### src/rtl/traffic_pkg.sv
// Shared phase encodings, lamp patterns and default timings
// for the demand-actuated intersection scheduler.
package traffic_pkg;

   typedef enum logic [2:0] {
      S_INIT = 3'd0,
      S_G1   = 3'd1,
      S_Y1   = 3'd2,
      S_CLR1 = 3'd3,
      S_G2   = 3'd4,
      S_Y2   = 3'd5,
      S_CLR2 = 3'd6
   } phase_e;

   // Lamp vectors are {R1, Y1, G1, R2, Y2, G2}
   localparam logic [5:0] LAMP_RED = 6'b100_100;
   localparam logic [5:0] LAMP_G1  = 6'b001_100;
   localparam logic [5:0] LAMP_Y1  = 6'b010_100;
   localparam logic [5:0] LAMP_G2  = 6'b100_001;
   localparam logic [5:0] LAMP_Y2  = 6'b100_010;

   localparam int DEF_CLK_DIV   = 1000;
   localparam int DEF_GREEN_MIN = 10;
   localparam int DEF_GREEN_MAX = 55;
   localparam int DEF_YELLOW_T  = 5;
   localparam int DEF_CLEAR_T   = 2;
   localparam int DEF_CNT_W     = 8;

   function automatic logic [5:0] lamp_of(input phase_e s);
      logic [5:0] l;
      l = LAMP_RED;
      unique case (s)
         S_G1:    l = LAMP_G1;
         S_Y1:    l = LAMP_Y1;
         S_G2:    l = LAMP_G2;
         S_Y2:    l = LAMP_Y2;
         default: l = LAMP_RED;
      endcase
      return l;
   endfunction

endpackage

### src/rtl/sec_tick_gen.sv
// One-clock tick every CLK_DIV clocks; clr restarts the count
// so a newly entered state always sees a full first second.
module sec_tick_gen #(
   parameter int CLK_DIV = 1000
) (
   input  logic Clk,
   input  logic Rst_n,
   input  logic clr,
   output logic tick
);

   localparam int DW = (CLK_DIV > 1) ? $clog2(CLK_DIV) : 1;
   localparam logic [DW-1:0] LAST = DW'(CLK_DIV - 1);

   logic [DW-1:0] div;

   assign tick = (div == LAST);

   always_ff @(posedge Clk or negedge Rst_n) begin
      if (!Rst_n) begin
         div <= '0;
      end else if (clr || tick) begin
         div <= '0;
      end else begin
         div <= div + DW'(1);
      end
   end

endmodule

### src/rtl/traffic_phase_scheduler.sv
// Two-road phase scheduler: demand latching, min/max green,
// all-red clearance and emergency preemption.
module traffic_phase_scheduler
   import traffic_pkg::*;
#(
   parameter int CLK_DIV   = DEF_CLK_DIV,
   parameter int GREEN_MIN = DEF_GREEN_MIN,
   parameter int GREEN_MAX = DEF_GREEN_MAX,
   parameter int YELLOW_T  = DEF_YELLOW_T,
   parameter int CLEAR_T   = DEF_CLEAR_T,
   parameter int CNT_W     = DEF_CNT_W
) (
   input  logic             Clk,
   input  logic             Rst_n,
   input  logic             en,
   input  logic             req1,
   input  logic             req2,
   input  logic             emg,
   input  logic             emg_dir,
   output logic             R1,
   output logic             Y1,
   output logic             G1,
   output logic             R2,
   output logic             Y2,
   output logic             G2,
   output logic [2:0]       phase,
   output logic [CNT_W-1:0] remain,
   output logic             emg_active
);

   localparam logic [CNT_W-1:0] T_MAX   = '1;
   localparam logic [CNT_W-1:0] CLR_D   = CNT_W'(CLEAR_T);
   localparam logic [CNT_W-1:0] YEL_D   = CNT_W'(YELLOW_T);
   localparam logic [CNT_W-1:0] CLR_END = CNT_W'(CLEAR_T - 1);
   localparam logic [CNT_W-1:0] YEL_END = CNT_W'(YELLOW_T - 1);
   localparam logic [CNT_W:0]   N_MIN   = (CNT_W+1)'(GREEN_MIN);
   localparam logic [CNT_W:0]   N_MAX   = (CNT_W+1)'(GREEN_MAX);

   phase_e           state, state_n;
   logic [CNT_W-1:0] t, t_n, remain_n;
   logic [CNT_W:0]   n;
   logic [5:0]       lamp;
   logic             pend1, pend1_n, pend2, pend2_n;
   logic             emg_act_n;
   logic             tick, clr;
   logic             clr_done, yel_done, go1, go2;

   sec_tick_gen #(
      .CLK_DIV(CLK_DIV)
   ) u_tick (
      .Clk  (Clk),
      .Rst_n(Rst_n),
      .clr  (clr),
      .tick (tick)
   );

   assign n        = {1'b0, t} + (CNT_W+1)'(1);
   assign clr_done = tick && (t == CLR_END);
   assign yel_done = tick && (t == YEL_END);
   assign go1 = tick && pend2 && ((n >= N_MIN && !req1) || n >= N_MAX);
   assign go2 = tick && pend1 && ((n >= N_MIN && !req2) || n >= N_MAX);

   always_comb begin
      state_n = state;
      unique case (state)
         S_INIT: if (clr_done) state_n = S_G1;
         S_G1: begin
            if ((emg && emg_dir) || (!emg && go1)) state_n = S_Y1;
         end
         S_Y1: if (yel_done) state_n = S_CLR1;
         S_CLR1: begin
            if (clr_done) state_n = (emg && !emg_dir) ? S_G1 : S_G2;
         end
         S_G2: begin
            if ((emg && !emg_dir) || (!emg && go2)) state_n = S_Y2;
         end
         S_Y2: if (yel_done) state_n = S_CLR2;
         S_CLR2: begin
            if (clr_done) state_n = (emg && emg_dir) ? S_G2 : S_G1;
         end
         default: state_n = S_INIT;
      endcase
      if (!en) state_n = S_INIT;
   end

   // Any state change restarts both the divider and the phase timer
   assign clr = !en || (state_n != state);

   always_comb begin
      t_n = t;
      if (clr) t_n = '0;
      else if (tick && t != T_MAX) t_n = t + CNT_W'(1);
   end

   assign pend1_n = en && state_n != S_G1 &&
                    (pend1 || (req1 && state != S_G1));
   assign pend2_n = en && state_n != S_G2 &&
                    (pend2 || (req2 && state != S_G2));

   assign emg_act_n = emg &&
                      ((state_n == S_G1 && !emg_dir) ||
                       (state_n == S_G2 && emg_dir));

   always_comb begin
      remain_n = '0;
      unique case (state_n)
         S_INIT, S_CLR1, S_CLR2: remain_n = CLR_D - t_n;
         S_Y1, S_Y2:             remain_n = YEL_D - t_n;
         default:                remain_n = '0;
      endcase
   end

   always_ff @(posedge Clk or negedge Rst_n) begin
      if (!Rst_n) begin
         state      <= S_INIT;
         t          <= '0;
         pend1      <= 1'b0;
         pend2      <= 1'b0;
         lamp       <= LAMP_RED;
         remain     <= CLR_D;
         emg_active <= 1'b0;
      end else begin
         state      <= state_n;
         t          <= t_n;
         pend1      <= pend1_n;
         pend2      <= pend2_n;
         lamp       <= lamp_of(state_n);
         remain     <= remain_n;
         emg_active <= emg_act_n;
      end
   end

   assign {R1, Y1, G1, R2, Y2, G2} = lamp;
   assign phase = state;

endmodule

### config.mk
export PLATFORM = ihp-sg13g2
export DESIGN_NAME = traffic_phase_scheduler
export DESIGN_NICKNAME = d
export VERILOG_FILES = /design/src/rtl/traffic_pkg.sv /design/src/rtl/sec_tick_gen.sv /design/src/rtl/traffic_phase_scheduler.sv
export SDC_FILE = /design/constraint.sdc
export NUM_CORES = 1
export LEC_CHECK = 0
export BUFFER_PORTS_ARGS = -buffer_cell sg13g2_buf_2
export CORE_AREA = 18 18 109 112
export DETAILED_ROUTE_END_ITERATION = 8
export DIE_AREA = 0 0 127 130
export HOLD_SLACK_MARGIN = 0.05
export PLACE_DENSITY = 0.84
export RECOVER_POWER = 100
export SLEW_MARGIN = 20
export SYNTH_ARGS = -nofsm -noshare
export SYNTH_HDL_FRONTEND = slang
export SYNTH_SLANG_ARGS = --single-unit
### constraint.sdc
create_clock -name Clk -period 2 [get_ports Clk]
set_clock_uncertainty 0.05 [all_clocks]
set_input_delay 0.3 -clock Clk [delete_from_list [all_inputs] [get_ports Clk]]
set_output_delay 0.3 -clock Clk [all_outputs]
set_load 0.1 [all_outputs]
### ihp-sg13g2_excerpts/config.mk
# Excerpt of ihp-sg13g2/config.mk
# A value set with ?= is a default, which the design's own settings replace.
export DONT_USE_CELLS += \
sg13g2_lgcp_1 \
sg13g2_sighold \
sg13g2_slgcp_1 \
sg13g2_dfrbp_2
export IO_PLACER_V ?= Metal2
export IO_PLACER_H ?= Metal3
export CORE_MARGIN ?= 17.5
export PLACE_DENSITY ?= 0.65
export MIN_ROUTING_LAYER    ?= Metal2
export MAX_ROUTING_LAYER    ?= Metal5
### ihp-sg13g2_excerpts/tech.lef
# Excerpt of ihp-sg13g2/lef/sg13g2_tech.lef
LAYER Metal2
  TYPE ROUTING ;
  DIRECTION VERTICAL ;
  PITCH 0.48 ;
  WIDTH 0.20 ;
END Metal2
LAYER Metal3
  TYPE ROUTING ;
  DIRECTION HORIZONTAL ;
  PITCH 0.42 ;
  WIDTH 0.20 ;
END Metal3
LAYER Metal4
  TYPE ROUTING ;
  DIRECTION VERTICAL ;
  PITCH 0.48 ;
  WIDTH 0.20 ;
END Metal4
LAYER Metal5
  TYPE ROUTING ;
  DIRECTION HORIZONTAL ;
  PITCH 0.42 ;
  WIDTH 0.20 ;
END Metal5
# Excerpt of ihp-sg13g2/lef/sg13g2_stdcell.lef
SITE CoreSite
  CLASS CORE ;
  SIZE 0.48 BY 3.78 ;
END CoreSite
### ihp-sg13g2_excerpts/setRC.tcl
# Excerpt of ihp-sg13g2/setRC.tcl
# Resistance in kohm and capacitance in pF, per um of wire. Final timing uses extracted values instead.
set_layer_rc -layer Metal2 -resistance 2.53519E-03 -capacitance 1.69121E-04
set_layer_rc -layer Metal3 -resistance 1.54329E-03 -capacitance 1.82832E-04
set_layer_rc -layer Metal4 -resistance 6.31424E-04 -capacitance 1.66454E-04
set_layer_rc -layer Metal5 -resistance 6.84051E-04 -capacitance 8.57431E-05
set_wire_rc -signal -resistance 2.07259E-03 -capacitance 1.73072E-04
set_wire_rc -clock -resistance 2.48603E-03 -capacitance 1.44812E-04
### ihp-sg13g2_excerpts/cells.lib
/* An excerpt, not the whole library; the values are those that the flow read. Cells: for some kinds
   of gate, the type with the most total area after synthesis. It also covers part of the worst
   setup path after synthesis. Some of that path's arcs have their delay table, with only the index
   points near the path's slews and loads. Everything else is left out. */
/* ihp-sg13g2/lib/sg13g2_stdcell_typ_1p20V_25C.lib */
library (sg13g2_stdcell_typ_1p20V_25C) {
  delay_model : table_lookup;
  capacitive_load_unit (1,pf);
  leakage_power_unit : "1pW";
  time_unit : "1ns";
  voltage_unit : "1V";
  nom_temperature : 25;
  nom_voltage : 1.2;
  operating_conditions (sg13g2_stdcell_typ_1p20V_25C) {
    process : 1;
    temperature : 25;
    voltage : 1.2;
  }
  lu_table_template (TIMING_DELAY_7x7ds1) {
    variable_1 : input_net_transition;
    variable_2 : total_output_net_capacitance;
  }
  cell (sg13g2_a21oi_1) {
    area : 9.072;
    cell_leakage_power : 114.477;
    pin (Y) {
      direction : "output";
      function : "!((A1*A2)+B1)";
      max_capacitance : 0.3;
      timing () {
        related_pin : "A2";
        timing_sense : negative_unate;
        timing_type : combinational;
        cell_fall (TIMING_DELAY_7x7ds1) {
          index_1 ("0.0966, 0.174, 0.3294, 0.6408");
          index_2 ("0.001, 0.0234");
          values ( \
            "0.0725252, 0.175583", \
            "0.0914559, 0.207923", \
            "0.117786, 0.261257", \
            "0.153592, 0.344823" \
          );
        }
      }
    }
    pin (A1) {
      direction : "input";
      capacitance : 0.00301392;
    }
    pin (A2) {
      direction : "input";
      capacitance : 0.00304949;
    }
    pin (B1) {
      direction : "input";
      capacitance : 0.00287829;
    }
  }
  cell (sg13g2_dfrbpq_1) {
    area : 48.9888;
    cell_leakage_power : 510.516;
    pin (Q) {
      direction : "output";
      function : "IQ";
      max_capacitance : 0.3;
      timing () {
        related_pin : "CLK";
        timing_sense : non_unate;
        timing_type : rising_edge;
        cell_rise (TIMING_DELAY_7x7ds1) {
          index_1 ("0.0186, 0.0966");
          index_2 ("0.108, 0.18");
          values ( \
            "0.456284, 0.655461", \
            "0.494267, 0.693571" \
          );
        }
      }
    }
    pin (CLK) {
      direction : "input";
      capacitance : 0.00276968;
    }
    pin (D) {
      direction : "input";
      capacitance : 0.00141962;
    }
    pin (RESET_B) {
      direction : "input";
      capacitance : 0.00508666;
    }
    ff (IQ,IQN) {
      clear : "RESET_B'";
      clocked_on : "CLK";
      next_state : "D";
    }
  }
  cell (sg13g2_nand3b_1) {
    area : 12.7008;
    pin (Y) {
      direction : "output";
      function : "!(!A_N*B*C)";
      max_capacitance : 0.3;
      timing () {
        related_pin : "C";
        timing_sense : negative_unate;
        timing_type : combinational;
        cell_rise (TIMING_DELAY_7x7ds1) {
          index_1 ("0.0966, 0.174, 0.3294");
          index_2 ("0.001, 0.0234, 0.039");
          values ( \
            "0.0621269, 0.139847, 0.18431", \
            "0.0798479, 0.175476, 0.224255", \
            "0.103538, 0.231987, 0.292106" \
          );
        }
      }
    }
    pin (A_N) {
      direction : "input";
      capacitance : 0.00222256;
    }
    pin (B) {
      direction : "input";
      capacitance : 0.00297309;
    }
    pin (C) {
      direction : "input";
      capacitance : 0.00298984;
    }
  }
  cell (sg13g2_nor2_1) {
    area : 7.2576;
    cell_leakage_power : 82.9235;
    pin (Y) {
      direction : "output";
      function : "!(A+B)";
      max_capacitance : 0.3;
    }
    pin (A) {
      direction : "input";
      capacitance : 0.00304068;
    }
    pin (B) {
      direction : "input";
      capacitance : 0.00291906;
    }
  }
  cell (sg13g2_o21ai_1) {
    area : 9.072;
    pin (Y) {
      direction : "output";
      function : "!((A1+A2)*B1)";
      max_capacitance : 0.3;
      timing () {
        related_pin : "A1";
        timing_sense : negative_unate;
        timing_type : combinational;
        cell_fall (TIMING_DELAY_7x7ds1) {
          index_1 ("0.0966, 0.174, 0.3294");
          index_2 ("0.001, 0.0234");
          values ( \
            "0.0732122, 0.176555", \
            "0.089886, 0.206298", \
            "0.11147, 0.254549" \
          );
        }
      }
    }
    pin (A1) {
      direction : "input";
      capacitance : 0.00337155;
    }
    pin (A2) {
      direction : "input";
      capacitance : 0.0033406;
    }
    pin (B1) {
      direction : "input";
      capacitance : 0.00320963;
    }
  }
  cell (sg13g2_xnor2_1) {
    area : 14.5152;
    cell_leakage_power : 194.767;
    pin (Y) {
      direction : "output";
      function : "!(A^B)";
      max_capacitance : 0.3;
    }
    pin (A) {
      direction : "input";
      capacitance : 0.00562179;
    }
    pin (B) {
      direction : "input";
      capacitance : 0.00508831;
    }
  }
}
== Cells and area after synthesis, for the excerpt's cell types ==
Cells by type
  dfrbpq_1: number 38, area 1861.6 sq um
  nor2_1: number 31, area 225.0 sq um
  a21oi_1: number 18, area 163.3 sq um
  xnor2_1: number 11, area 159.7 sq um
  o21ai_1: number 14, area 127.0 sq um
  nand3b_1: number 4, area 50.8 sq um
  types not in the excerpt (30): number 165, area 1694.4 sq um
  total: number 281, area 4281.8 sq um

== Cell delays on the worst setup path before layout ==
No wires, ideal clock.
Start of the path
  path kind: flip-flop to flip-flop
  launch clock arrival: 0.0000 ns
Arcs
  dfrbpq_1: timing arc CLK to Q, transitions rise to rise, input slew 0.0000 ns, fanout 9, output load 0.1213 pF, cell delay 0.4839 ns
  nor2_1: timing arc A to Y, transitions rise to fall, input slew 0.4956 ns, fanout 5, output load 0.0146 pF, cell delay 0.1940 ns
  nand3b_1: timing arc C to Y, transitions fall to rise, input slew 0.1422 ns, fanout 2, output load 0.0059 pF, cell delay 0.0920 ns
  nor3_1: timing arc C to Y, transitions rise to fall, input slew 0.0680 ns, fanout 1, output load 0.0030 pF, cell delay 0.0444 ns
  a221oi_1: timing arc B2 to Y, transitions fall to rise, input slew 0.0321 ns, fanout 6, output load 0.0181 pF, cell delay 0.2646 ns
  a21oi_1: timing arc A2 to Y, transitions rise to fall, input slew 0.2910 ns, fanout 2, output load 0.0039 pF, cell delay 0.1290 ns
  and3_1: timing arc C to X, transitions fall to fall, input slew 0.0767 ns, fanout 1, output load 0.0026 pF, cell delay 0.1019 ns
  buf_2: timing arc A to X, transitions fall to fall, input slew 0.0233 ns, fanout 7, output load 0.0206 pF, cell delay 0.0895 ns
  or2_1: timing arc A to X, transitions fall to fall, input slew 0.0441 ns, fanout 1, output load 0.0084 pF, cell delay 0.1238 ns
  buf_8: timing arc A to X, transitions fall to fall, input slew 0.0450 ns, fanout 8, output load 0.0241 pF, cell delay 0.0838 ns
  a221oi_1: timing arc B2 to Y, transitions fall to rise, input slew 0.0255 ns, fanout 1, output load 0.0035 pF, cell delay 0.1318 ns
  o21ai_1: timing arc A1 to Y, transitions rise to fall, input slew 0.1132 ns, fanout 1, output load 0.0014 pF, cell delay 0.0788 ns
At the end point
  data arrival time: 1.8176 ns
  required time: 1.8252 ns
  setup slack: 0.0077 ns

==> flow_metrics.py <==
metrics = {
    "status": {
        "status": "finished, final reports clean",
    },
    "route": {
        "highest_layer": "Metal4",
        "ant_nets": 0,
        "drcViolationCount": 0,
        "wl_metal2_microns": 4490,
        "drt_first_pass_iters": 4,
        "wl_metal3_microns": 3450,
        "via_per_inst": 6.48,
        "drt-initial-drc-count": 145,
        "dr_wl_metal4_microns": 444,
        "routed-via-count": 2346,
        "post_drt_wl_per_cell_microns": 23.2,
        "wl_microns": 8390,
    },
    "cts": {
        "htree_levels": 3,
        "cts_sinks": 38,
        "clk_latency_ns": 0.22,
        "cts_tree": "done",
        "cts_inserted_buffers": 9,
        "max-clock-path-buffers": 2,
        "clk_pin_slew_ns": 0.04,
        "root_buffer": "buf_4",
    },
    "setup_path": {
        "cp_data_arrival_time_ns": 2.03,
        "rr_worst_depth": 14,
        "r2r_end": "remain[4]$_DFF_PN0_",
        "cp_data_required_time_ns": 2.05,
        "crit_type": "reg2reg",
        "cp-start-kind": "flop",
        "timing.rr.start": "u_tick.div[8]$_DFF_PN0_",
        "path_cells": "nand4_1, nor4_2, buf_4, buf_8, a21oi_2, o21ai_1, buf_1, a21oi_2, and3_2, buf_2, nor2_2, buf_1, a22oi_1, nor2_1",
        "rrSetupSlack_ns": 0.02,
        "critPathMaxStageDelay_ns": 0.20,
        "crit_slowest_cell": "dfrbpq_2",
        "end_kind": "flop",
        "worstPathMaxFanout": 8,
    },
    "logic_synthesis": {
        "ys_top_cells_by_area": "dfrbpq_1 (43%), nor2_1 (5.3%), a21oi_1 (3.8%), xnor2_1 (3.7%), nand2_1 (3.6%)",
        "yosys.cell_types.count": 36,
        "synth_area_sq_um": 4280,
        "synth-compound-area-share": 0.119,
        "yosysSeqAreaShare": 0.435,
        "synth_top_area_frac": 0.435,
        "synth.area.mux_share": 0.00424,
        "synth_most_common_cell": "dfrbpq_1",
        "netlist_top_cells_count": "dfrbpq_1 (38), nor2_1 (31), nand2_1 (21), inv_1 (19), a21oi_1 (18)",
        "synth_comb_area_leader": "simple AND/OR/NAND/NOR gates",
        "synthFlopType": "dfrbpq_1",
        "syn_avg_cell_area_sq_um": 15.2,
        "synth_warnings": 1,
        "synthCells": 281,
        "synthXorXnorAreaFrac": 0.0712,
        "ys_ff_latch": 38,
        "synthesis.nets": 288,
        "synth_area_leader_cell": "dfrbpq_1",
        "yosys.area_share.simple": 0.315,
    },
    "layout": {
        "diodes": 0,
        "layout-drive-gt1-share": 0.155,
        "area_growth_pct": 18.2,
        "nets": 369,
    },
    "power": {
        "p_leak_nw": 219,
        "power_mw": 1.42,
        "powerDensity_nw_per_um2": 281,
        "vdd.ir_drop.worst_mv": 2.42,
    },
    "timing": {
        "setup_tns_ns": 0,
        "setup_viol": 0,
        "hold_viol": 0,
        "period_needed_ns": 1.98,
        "period_share": 0.988,
        "rsz0062_at_grt": "true",
        "clock.fmax_mhz": 506,
        "worst-slew-pin-transition_ns": 0.580,
        "slew_viol_final": 0,
        "drv_fanout": 0,
        "maxSlewHeadroom": 0.769,
    },
    "global_routing": {
        "antenna_found_initial": 0,
        "overflow": 0,
        "grt_max_degree": 9,
        "grt_pass1_wl_microns": 13000,
        "track_usage": 0.0689,
        "grt_pass1_vias": 2195,
    },
    "min_path": {
        "hold_path_class": "in2async",
    },
    "die": {
        "start_util": 0.520,
        "tapCellCount": 0,
        "rows": 24,
        "core_area_sq_um": 8230,
        "fp.dieH_microns": 130,
        "ios": 25,
        "die_w_microns": 127,
        "die_area_sq_um": 16500,
    },
    "placement": {
        "place.gp.congestion": 0.460,
        "place_hpwl_microns": 6070,
        "io_buffers": 24,
    },
    "run": {
        "drv_cap": 0,
    },
}
kinds of logic after synthesis:
kind of cell / after synthesis
AND/OR/NAND/NOR: 141
AO/OA/AOI/OAI: 49
flip-flops: 38
buffers and inverters: 31
XOR/XNOR: 21
multiplexers: 1
routing by layer:
layer | vias to the layer above | GRT usage
Metal1 | 1170 | -
Metal5 | - | 0
Metal4 | 0 | 0.00195
Metal3 | 90 | 0.106
Metal2 | 1086 | 0.175
cell type report:
class	instances	area [sq um]
Inverter	19	103
Timing Repair Buffer	82	691
Sequential cell	38	1870
Clock inverter	2	10.9
Multi-Input combinational cell	212	2260
Fill cell	457	3170
Clock buffer	9	131
cells in the final DEF, fill, tap and decap left out, types with 4 or more instances in the layout:
| cell type | netlist | layout |
|---|---|---|
| a21oi_1 | 18 | 14 |
| a21oi_2 | 2 | 6 |
| a221oi_1 | 6 | 6 |
| a22oi_1 | 6 | 6 |
| and2_1 | 11 | 10 |
| buf_1 | 5 | 64 |
| buf_2 | 4 | 13 |
| buf_4 | 1 | 10 |
| buf_8 | 2 | 4 |
| dfrbpq_1 | 38 | 34 |
| dfrbpq_2 | 0 | 4 |
| inv_1 | 19 | 21 |
| nand2_1 | 21 | 20 |
| nand2b_1 | 8 | 6 |
| nand3_1 | 13 | 13 |
| nand3b_1 | 4 | 4 |
| nand4_1 | 9 | 9 |
| nor2_1 | 31 | 30 |
| nor2b_1 | 6 | 6 |
| nor3_1 | 8 | 7 |
| nor4_2 | 4 | 6 |
| o21ai_1 | 14 | 14 |
| or2_1 | 6 | 5 |
| or4_1 | 4 | 4 |
| xnor2_1 | 11 | 11 |
| xor2_1 | 10 | 10 |
through the flow:
| stage | std cells | hold slack, ns | instance area [sq um] | util | setup WS [ns] |
|---|---|---|---|---|---|
| 5_1_grt | 362 | 0.196 | 5060 | 0.615 | -0.0870 |
| 6_report | 362 | 0.215 | 5060 | 0.615 | 0.0237 |
| 2_1_floorplan | 281 | 0.214 | 4280 | - | 0.00767 |
| 3_5_place_dp | 330 | 0.229 | 4660 | 0.566 | -0.0118 |
| 3_3_place_gp | 330 | 0.227 | 4660 | 0.566 | 0.0473 |
| 4_1_cts | 343 | 0.192 | 4820 | 0.585 | 0.00315 |
how the worst max path moves through the flow:
| stage | start | to | slack, ns | cells past startpoint |
|---|---|---|---|---|
| 2_1_floorplan | phase[2]$_DFF_PN0_ | remain[2]$_DFF_PN0_ | 0.008 | 11 |
| 3_3_place_gp | u_tick.div[0]$_DFF_PN0_ | remain[2]$_DFF_PN0_ | 0.05 | 10 |
| 3_5_place_dp | u_tick.div[0]$_DFF_PN0_ | remain[1]$_DFF_PN1_ | -0.01 | 11 |
| 4_1_cts | u_tick.div[5]$_DFF_PN0_ | remain[1]$_DFF_PN1_ | 0.003 | 12 |
| 5_1_grt | u_tick.div[1]$_DFF_PN0_ | remain[4]$_DFF_PN0_ | -0.09 | 14 |
| 6_report | u_tick.div[8]$_DFF_PN0_ | remain[4]$_DFF_PN0_ | 0.02 | 14 |
registers in the layout, indices dropped and copies added (netlist names):
name / cells
u_tick.div: 10
pend1: 1
pend2: 1
remain: 8
emg_active: 1
phase: 3
lamp: 6
t: 8
critical path: cells and delay by family, from the launching register on:
| family | cells | cell delay, ns |
|---|---|---|
| buf+inv | 5 | 0.57 |
| simple gates | 5 | 0.67 |
| flops | 1 | 0.20 |
| compound gates | 4 | 0.37 |
what timing repair did:
item                       4_1_cts  5_1_grt
setup endpoints to repair        3       24
hold buffers                     0        0
resized for setup                0       29
setup buffers                    2       19
pin swaps                        1       26
where the power goes:
group / internal (mW) / switching (mW)
registers: 1.03 / 0.00462
logic: 0.0167 / 0.0279
clock network: 0.168 / 0.169
total: 1.22 / 0.202
No activity file was read; power rests on OpenSTA's default activity.
